===== src/rtl/fetch_pkg.sv =====
// fetch_pkg: shared FSM type and constants for the instruction fetch unit
package fetch_pkg;
  typedef enum logic [1:0] {IDLE, RUN, HALT} fetch_state_t;
  localparam int unsigned INSTR_BYTES = 4;
  localparam logic [31:0] NOP = 32'h0000_0013;
endpackage


===== src/rtl/fetch_out_reg.sv =====
// fetch_out_reg: valid/ready output stage holding one fetched instruction
module fetch_out_reg (
  input  logic        clk_i,
  input  logic        rst_ni,
  input  logic        flush_i,
  input  logic        load_i,
  input  logic        ready_i,
  input  logic [31:0] instr_i,
  input  logic [31:0] pc_i,
  output logic        valid_o,
  output logic [31:0] instr_o,
  output logic [31:0] pc_o
);
  logic        valid_q;
  logic [31:0] instr_q;
  logic [31:0] pc_q;
  // flush beats load, load beats drain; otherwise the stage holds (stall)
  always_ff @(posedge clk_i) begin
    if (!rst_ni) begin
      valid_q <= 1'b0;
      instr_q <= '0;
      pc_q    <= '0;
    end else if (flush_i) begin
      valid_q <= 1'b0;
    end else if (load_i) begin
      valid_q <= 1'b1;
      instr_q <= instr_i;
      pc_q    <= pc_i;
    end else if (ready_i) begin
      valid_q <= 1'b0;
    end
  end
  assign valid_o = valid_q;
  assign instr_o = instr_q;
  assign pc_o    = pc_q;
endmodule


===== src/rtl/fetch_unit.sv =====
// fetch_unit: sequential instruction fetch with stall, redirect and fault halt
module fetch_unit
  import fetch_pkg::*;
#(
  parameter logic [31:0] RESET_PC  = 32'h0000_0000,
  parameter int unsigned MEM_BYTES = 1024
) (
  input  logic        clk_i,
  input  logic        rst_ni,
  output logic [31:0] imem_addr_o,
  input  logic [31:0] imem_data_i,
  output logic [31:0] instr_o,
  output logic [31:0] pc_o,
  output logic        valid_o,
  input  logic        ready_i,
  input  logic        redirect_i,
  input  logic [31:0] redirect_pc_i,
  output logic        fault_o,
  output logic [31:0] fault_pc_o,
  output logic [31:0] fetch_count_o
);
  localparam logic [31:0] LAST_PC = 32'(MEM_BYTES - INSTR_BYTES);
  fetch_state_t state_q;
  logic [31:0]  pc_q, pc_d, fault_pc_q, fetch_count_q;
  logic         fault_q, can_load, out_of_range, load;
  assign pc_d         = pc_q + 32'(INSTR_BYTES);
  assign can_load     = !valid_o || ready_i;
  assign out_of_range = pc_q > LAST_PC;
  assign load         = (state_q == RUN) && can_load && !out_of_range && !redirect_i;
  fetch_out_reg u_out (
    .clk_i  (clk_i),
    .rst_ni (rst_ni),
    .flush_i(redirect_i),
    .load_i (load),
    .ready_i(ready_i),
    .instr_i(imem_data_i),
    .pc_i   (pc_q),
    .valid_o(valid_o),
    .instr_o(instr_o),
    .pc_o   (pc_o)
  );
  // control FSM, PC, fault capture and handshake counter; redirect overrides everything
  always_ff @(posedge clk_i) begin
    if (!rst_ni) begin
      state_q       <= IDLE;
      pc_q          <= RESET_PC;
      fault_q       <= 1'b0;
      fault_pc_q    <= '0;
      fetch_count_q <= '0;
    end else begin
      if (valid_o && ready_i) fetch_count_q <= fetch_count_q + 32'd1;
      if (redirect_i) begin
        pc_q <= redirect_pc_i;
        if (redirect_pc_i[1:0] == 2'b00) begin
          state_q <= RUN;
          fault_q <= 1'b0;
        end else begin
          state_q    <= HALT;
          fault_q    <= 1'b1;
          fault_pc_q <= redirect_pc_i;
        end
      end else begin
        case (state_q)
          IDLE: state_q <= RUN;
          RUN: begin
            if (can_load && out_of_range) begin
              state_q    <= HALT;
              fault_q    <= 1'b1;
              fault_pc_q <= pc_q;
            end else if (can_load) begin
              pc_q <= pc_d;
            end
          end
          default: state_q <= HALT;
        endcase
      end
    end
  end
  assign imem_addr_o   = pc_q;
  assign fault_o       = fault_q;
  assign fault_pc_o    = fault_pc_q;
  assign fetch_count_o = fetch_count_q;
endmodule


===== config.mk =====
export PLATFORM = asap7
export DESIGN_NAME = fetch_unit
export DESIGN_NICKNAME = d
export VERILOG_FILES = /design/src/rtl/fetch_pkg.sv /design/src/rtl/fetch_out_reg.sv /design/src/rtl/fetch_unit.sv
export SDC_FILE = /design/constraint.sdc
export NUM_CORES = 1
export LEC_CHECK = 0
export BUFFER_PORTS_ARGS = -buffer_cell BUFx2_ASAP7_75t_R
export CAP_MARGIN = 20
export CORE_ASPECT_RATIO = 0.8
export CORE_MARGIN = 1.5
export CORE_UTILIZATION = 35
export CORNER = BC
export CTS_BUF_LIST = BUFx16f_ASAP7_75t_R
export DETAILED_ROUTE_END_ITERATION = 16
export HOLD_SLACK_MARGIN = 6.0
export SLEW_MARGIN = 0
export SYNTH_ARGS = -nofsm -noshare
export SYNTH_HDL_FRONTEND = slang
export SYNTH_SLANG_ARGS = --single-unit
export TNS_END_PERCENT = 20

===== constraint.sdc =====
# times in ps, capacitances in fF
create_clock -name clk_i -period 310 [get_ports clk_i]
set_input_delay 31 -clock clk_i [delete_from_list [all_inputs] [get_ports clk_i]]
set_output_delay 31 -clock clk_i [all_outputs]
set_load 2 [all_outputs]

==> results.md, run 1 <==
* DR pass1 iterations at 4
* Global-route wire length before repair at 4.02 mm
* Critical Path Source: imem_addr_o[4]
* Post-synth cell types at 32
* Port Buf Inserts at 229
* Share of cells above drive strength 1 at 48.0%
* R2R depth at 6
* Diode count at 0
* Post-DRT Antenna Nets at 0
* Grt total ovfl at 0
* Area growth, synth to finish at 25.0%
* H-tree depth at 4
* Routed via count at 8240
* Crit Path Max Fanout at 20
* Yosys Warn Count at 1
* CTS Sinks at 164
* Die width at 22.6 um
* Worst-margin pin slew at 112 ps
* Hold Crit Class: input pin to register
* Mapped Area at 107 sq um
* Worst skew pair latency at 58 ps
* Total power draw at 1.98 mW
* Max clock buf depth at 2
* Final period util at 87.8%
* CTS buffer count at 17
* CP max stage delay at 50 ps
* GPL Wtd Cong at 0.556
* CP arrival at 314 ps
* Final Hold Viols at 0
* Kind of start point of the critical path: register
* PwrDens at 14800 nW/um^2
* Routed M4 length at 289 um
* Max-Cap Viols at 0
* Peak supply drop at 6.37 mV
* Cell Chain, Critical Path: OR5x1 > OR4x2 > AND5x2 > BUFx3 > OR2x2 > OA211x2
* Hold buffers post-CTS at 53
* Die area at 421 sq um
* I/O Pins at 230
* Worst Hold Depth at 3
* Die Ht at 18.7 um
* Synth Flop Type: DFFHQNx1
* Max_slew headroom at 65.0%
* Worst Clk Skew at 15.6 ps
* Vias in the first global route at 7420
* Clock transition at path regs at 10 ps
* Minimum clock period at 272 ps
* Gr usage total at 7.58%
* Final HPWL DP at 1.98 mm
* Layout net count at 1179
* Unrepaired setup endpoints after global routing: no
* CP Capture Type: register
* CTS tree: built
* Routed Wire Length at 2.71 mm
* Mean area per synthesized cell at 0.125 sq um
* Post-synth ARST share at 0%
* Largest net degree at the start of global routing at 62
* Hold endpoint: imem_addr_o[30]
* Root buffer cell: BUFx16f
* WP buf/inv at 1
* Crit-path slowest cell: OR5x1
* DRT M2 WL at 1.15 mm
* Drt wl/cell at 2.19 um
* CTS-repair resized insts at 0
* Status: complete, no violations
* FF-to-FF End: u_out.instr_o[26]
* Syn nets at 928
* Setup CP Type: register to register
* DRT iter0 DRCs at 245
* Drt drc at 0
* Leak pwr at 88.1 nW
* Core ar. at 301 sq um
* Setup TNS at 0 ps
* # fillers at 1547
* Synth Instances at 860
* Initial core utilization at 35.6%
* Vias per cell at 6.67
* Worst hold start: redirect_pc_i[30]
* Fmax achieved at 3670 MHz
* Seq/Total Area, Yosys at 44.6%
* Reg-to-reg setup timing slack at 38 ps
* Number of max-slew violations in the final report at 0
* CP delay by family, top: simple AND/OR/NAND/NOR gates
* Final setup viols at 0
* Reg2reg start: imem_addr_o[4]
* Post-CTS Repair Setup Buffers at 0
* Num rows at 57
* M3 WL at 1.13 mm
* Register bit count reported by yosys at 164
* WP data required at 352 ps
-- tightest hold or removal path, stage by stage --
cell	delay, ps
BUFx2	11
BUFx2	12
OA211x2	21
-- area by class of cell --
cell class	instances	area, sq um	area share [%]
sequential	164	47.8	35.7
multi-input combinational	444	45.6	34.0
timing repair buffer	309	22.8	17.0
inverter	175	7.65	5.71
clock buffer	19	6.09	4.55
tap	114	3.32	2.48
clock inverter	11	0.714	0.533
-- cell usage after synthesis (all sizes together) (10+ instances only) --
master | number | area share [%]
INV | 175 | 7.1
NOR2 | 43 | 3.9
AO21 | 42 | 3.4
DFFHQN | 164 | 45
XNOR2 | 10 | 1.5
AND3 | 28 | 2.3
OR3 | 37 | 3.0
OR4 | 16 | 1.5
AND2 | 17 | 1.4
BUF | 77 | 5.7
OA211 | 99 | 11
OR2 | 51 | 4.2
AND4 | 14 | 1.3
NAND2 | 40 | 3.3
OA21 | 10 | 0.95
-- worst max-delay path by stage --
stage	endpoint	slack, ps	cells after the start
after floorplan	u_out.instr_o[28]	73	6
after global placement	u_out.instr_o[2]	44	6
after detailed placement	u_out.instr_o[25]	39	6
after CTS	u_out.instr_o[26]	42	6
after global routing	u_out.instr_o[25]	33	6
final	u_out.instr_o[26]	38	6
-- logic make-up after synthesis --
family                    synth area share [%]
AOI/OAI and AO/OA                         17.5
buffers and inverters                     12.9
xor gates and xnor gates                  1.50
DFF                                       44.6
and+or+nand+nor                           23.5
-- through the flow --
| step | instances | util (%) | cell area, sq um | hold WS (ps) | setup WS [ps] |
|---|---|---|---|---|---|
| 4_1_cts | 1223 | 44.2 | 133 | 6.95 | 41.7 |
| 3_3_place_gp | 1140 | 40.7 | 122 | 37.0 | 43.8 |
| 5_1_grt | 1236 | 44.6 | 134 | 6.12 | 32.6 |
| 2_1_floorplan | 860 | - | 107 | 35.7 | 73.1 |
| 6_report | 1236 | 44.6 | 134 | 7.36 | 37.8 |
| 3_5_place_dp | 1140 | 40.7 | 122 | 36.9 | 38.6 |
-- routing by layer --
metal  vias up  track usage [%]  share of wire, %
M1        3290                -                 -
M2        4308             18.0                42
M3         498             13.2                42
M4         144             3.61                11
M5           0             2.59               5.0
M6           0                0                 0
M7           -                0                 0
-- sequential cells by signal, indices dropped and copies added, names as in the netlist --
name	flops
fetch_count_o	32
u_out.valid_o	1
fault_o	1
u_out.pc_o	32
fault_pc_o	32
state_q	2
u_out.instr_o	32
imem_addr_o	32
-- placed cells by master (no fill, tap or decap), drive strengths merged --
master / n
AO31: 1
INV: 186
NAND2: 40
BUF: 328
OR4: 16
AND5: 8
DFFHQN: 164
NOR3: 5
AO32: 1
XNOR2: 10
AND2: 17
OA21: 10
OR2: 51
AO21: 42
OA211: 99
OAI21: 8
AND3: 28
NOR2: 43
OR3: 37
AO221: 1
AOI21: 2
OA31: 4
OR5: 7
AND4: 14
-- power by group --
group	total, mW	internal (mW)	leakage (nW)	switching (mW)
logic	0.203	0.100	54.6	0.103
registers	0.849	0.832	26.8	0.0171
clock network	0.927	0.577	6.64	0.350
Note: power is estimated with default switching activity, not from simulation.
==> inputs of run 2 (changes only) <==
- CORE_UTILIZATION: 35 -> 54
- PLACE_DENSITY: default -> 0.82
==> results.md, run 2 (synthesis gave the netlist of run 1 again) <==
* Setup TNS at 0 ps (unchanged)
* CTS buffer count at 17 (unchanged)
* Cell Chain, Critical Path: OR5x1 > OR4x2 > AND5x2 > BUFx3 > OR2x2 > OA211x2
* H-tree depth at 4 (unchanged)
* DP Area at 122 sq um (-0.48%)
* Sw Share at 25.1% (+1.4 points)
* Core ar. at 195 sq um (-35%)
* WP data required at 351 ps (about the same)
* Largest net degree at the start of global routing at 53 (-15%)
* Worst-margin pin slew at 99.9 ps (-12.1 ps)
* Layout net count at 1163 (-1.4%)
* Hold Crit Class: input pin to register
* Worst skew pair latency at 49 ps (-9 ps)
* Status: complete, no violations
* Initial core utilization at 54.9% (+19 points)
* Kind of start point of the critical path: register
* Inst Count DP at 1116 (-2.1%)
* Reg power frac at 42.8% (about the same)
* I/O Pins at 230 (unchanged)
* Setup CP Type: register to register
* Crit-path slowest cell: DFFHQNx1
* Unrepaired setup endpoints after global routing: no
* Finished Cell Area at 133 sq um (-0.58%)
* Psw at 498 uW (+6.0%)
* Logic pwr share at 9.9% (-0.4 points)
* Leak pwr at 87.8 nW (-0.27%)
* Grt total ovfl at 0 (unchanged)
* Number of max-slew violations in the final report at 0 (unchanged)
* Crit Path Max Fanout at 15 (-25%)
* R2R depth at 6 (unchanged)
* Root buffer cell: BUFx16f
* Worst Hold Depth at 2 (-1)
* WP buf/inv at 1 (unchanged)
* Final setup viols at 0 (unchanged)
* Vias in the first global route at 7466 (+0.62%)
* DRT iter0 DRCs at 284 (+16%)
* Commonest cells after routing, fill and taps aside: 281 x BUFx2, 176 x INVx1, 164 x DFFHQNx1
* Final period util at 85.6% (-2.2 points)
* Die area at 293 sq um (-30%)
* Final Hold Viols at 0 (unchanged)
* PwrDens at 14900 nW/um^2 (+0.86%)
* CTS-repair resized insts at 0 (unchanged)
* Max-Cap Viols at 0 (unchanged)
* Num rows at 46 (-19%)
* GRT M2 Usage at 23.7% (+5.6 points)
* CP Capture Type: register
* GR peak layer: M2
* M3 Use GR at 17.7% (+4.5 points)
* Die Ht at 15.6 um (-16%)
* Global-route wire length before repair at 3.78 mm (-6.1%)
* CP max stage delay at 52 ps (+2 ps)
* DR pass1 iterations at 4 (unchanged)
* Final Instance Count excl. Fillers at 1200 (-2.9%)
* Vias per cell at 6.89 (+3.3%)
* Peak supply drop at 7.91 mV (+24%)
* WP depth at 6 (unchanged)
* Gr usage total at 9.95% (+2.4 points)
* CP delay by family, top: simple AND/OR/NAND/NOR gates
* Routed via count at 8264 (+0.29%)
* CTS Sinks at 164 (unchanged)
* CTS tree: built
* Port Buf Inserts at 229 (unchanged)
* Drt drc at 0 (unchanged)
* M4 usage at 4.41% (+0.80 points)
* Fmax achieved at 3770 MHz (+2.6%)
* Final HPWL DP at 1.78 mm (-10%)
* Internal power at 1.49 mW (-1.5%)
* # fillers at 984 (-36%)
* Die width at 18.8 um (-17%)
* Post-DRT Antenna Nets at 0 (unchanged)
* Commonest non-fill, non-tap cell in the layout: BUFx2
* Clock transition at path regs at 10 ps (about the same)
* Drt wl/cell at 2.05 um (-6.3%)
* Share of cells above drive strength 1 at 47.6% (-0.48 points)
* CP arrival at 306 ps (-8 ps)
* GPL Wtd Cong at 0.553 (-0.59%)
* Minimum clock period at 265 ps (-6.91 ps)
* Clock share of power at 47.3% (+0.5 points)
* Diode count at 0 (unchanged)
* Hold_ws at 8.26 ps (+0.893 ps)
* Final Util at 68.3% (+24 points)
* Max_slew headroom at 68.8% (+3.8 points)
* Area growth, synth to finish at 24.3%
* Routed Wire Length at 2.46 mm (-9.0%)
* Max clock buf depth at 2 (unchanged)
* Worst Clk Skew at 6.75 ps (-8.80 ps)
==> run 2: cell types whose count changed in the layout (fill, tap and decap cells not counted) <==
cell          previous run  this run
BUFx6f                   2         6
CKINVDCx5p33             0         2
BUFx2                  295       281
BUFx3                   12         6
INVx6                    0         3
BUFx16f                 19        18
CKINVDCx6p67             0         1
INVx1                  178       176
INVx5                    2         1
==> run 2: worst paths after layout <==
kind / slack [ps] / to / start
hold / removal: 8 / u_out.instr_o[29] / imem_data_i[29]
hold reg to reg: 37 / u_out.pc_o[26] / u_out.pc_o[26]
setup reg to reg: 45 / u_out.instr_o[19] / imem_addr_o[3]
setup / recovery: 45 / u_out.instr_o[19] / imem_addr_o[3]
==> run 2: per-layer routing <==
layer | vias to the layer above | wire length, um | part of all wire, %
M4 | 134 | 317 | 13
M5 | 0 | 118 | 4.8
M6 | 0 | 0 | 0
M3 | 581 | 1080 | 44
M7 | - | 0 | 0
M1 | 3260 | - | -
M2 | 4289 | 943 | 38
==> run 2: timing repair <==
item / 4_1_cts / 5_1_grt
hold buffers: 52 / 0
hold endpoints to repair: 52 / 0
setup buffers: 0 / 0
==> run 2: through the flow <==
stage / setup WS [ps] / power, mW
after floorplan: 73.1 / 1.00
after global placement: 48.2 / 1.05
after detailed placement: 43.5 / 1.05
after CTS: 46.2 / 1.99
after global routing: 37.3 / 2.03
final: 44.7 / 1.98
==> run 2: area by class of cell <==
| cell class | instances | area, sq um | share of cell area (%) |
|---|---|---|---|
| clock buffer | 18 | 5.77 | 4.33 |
| clock inverter | 14 | 1.87 | 1.40 |
| sequential | 164 | 47.8 | 35.9 |
| tap | 92 | 2.68 | 2.01 |
| inverter | 175 | 7.65 | 5.74 |
| timing repair buffer | 293 | 21.9 | 16.4 |
| multi-input combinational | 444 | 45.6 | 34.2 |
==> run 2: power groups by stage <==
| stage | clock network, mW | logic (mW) | registers, mW |
|---|---|---|---|
| after global routing | 0.970 | 0.206 | 0.850 |
| after detailed placement | 0 | 0.182 | 0.872 |
| final | 0.938 | 0.197 | 0.850 |
| after global placement | 0 | 0.181 | 0.872 |
| after floorplan | 0 | 0.134 | 0.869 |
| after CTS | 0.944 | 0.197 | 0.851 |
==> run 2: worst register-to-register path: cells and delay by family, from the launching register on <==
family	cells	stage delay, ps
buffers and inverters	1	31
AOI/OAI and AO/OA	1	25
and+or+nand+nor	4	153
DFF	1	52
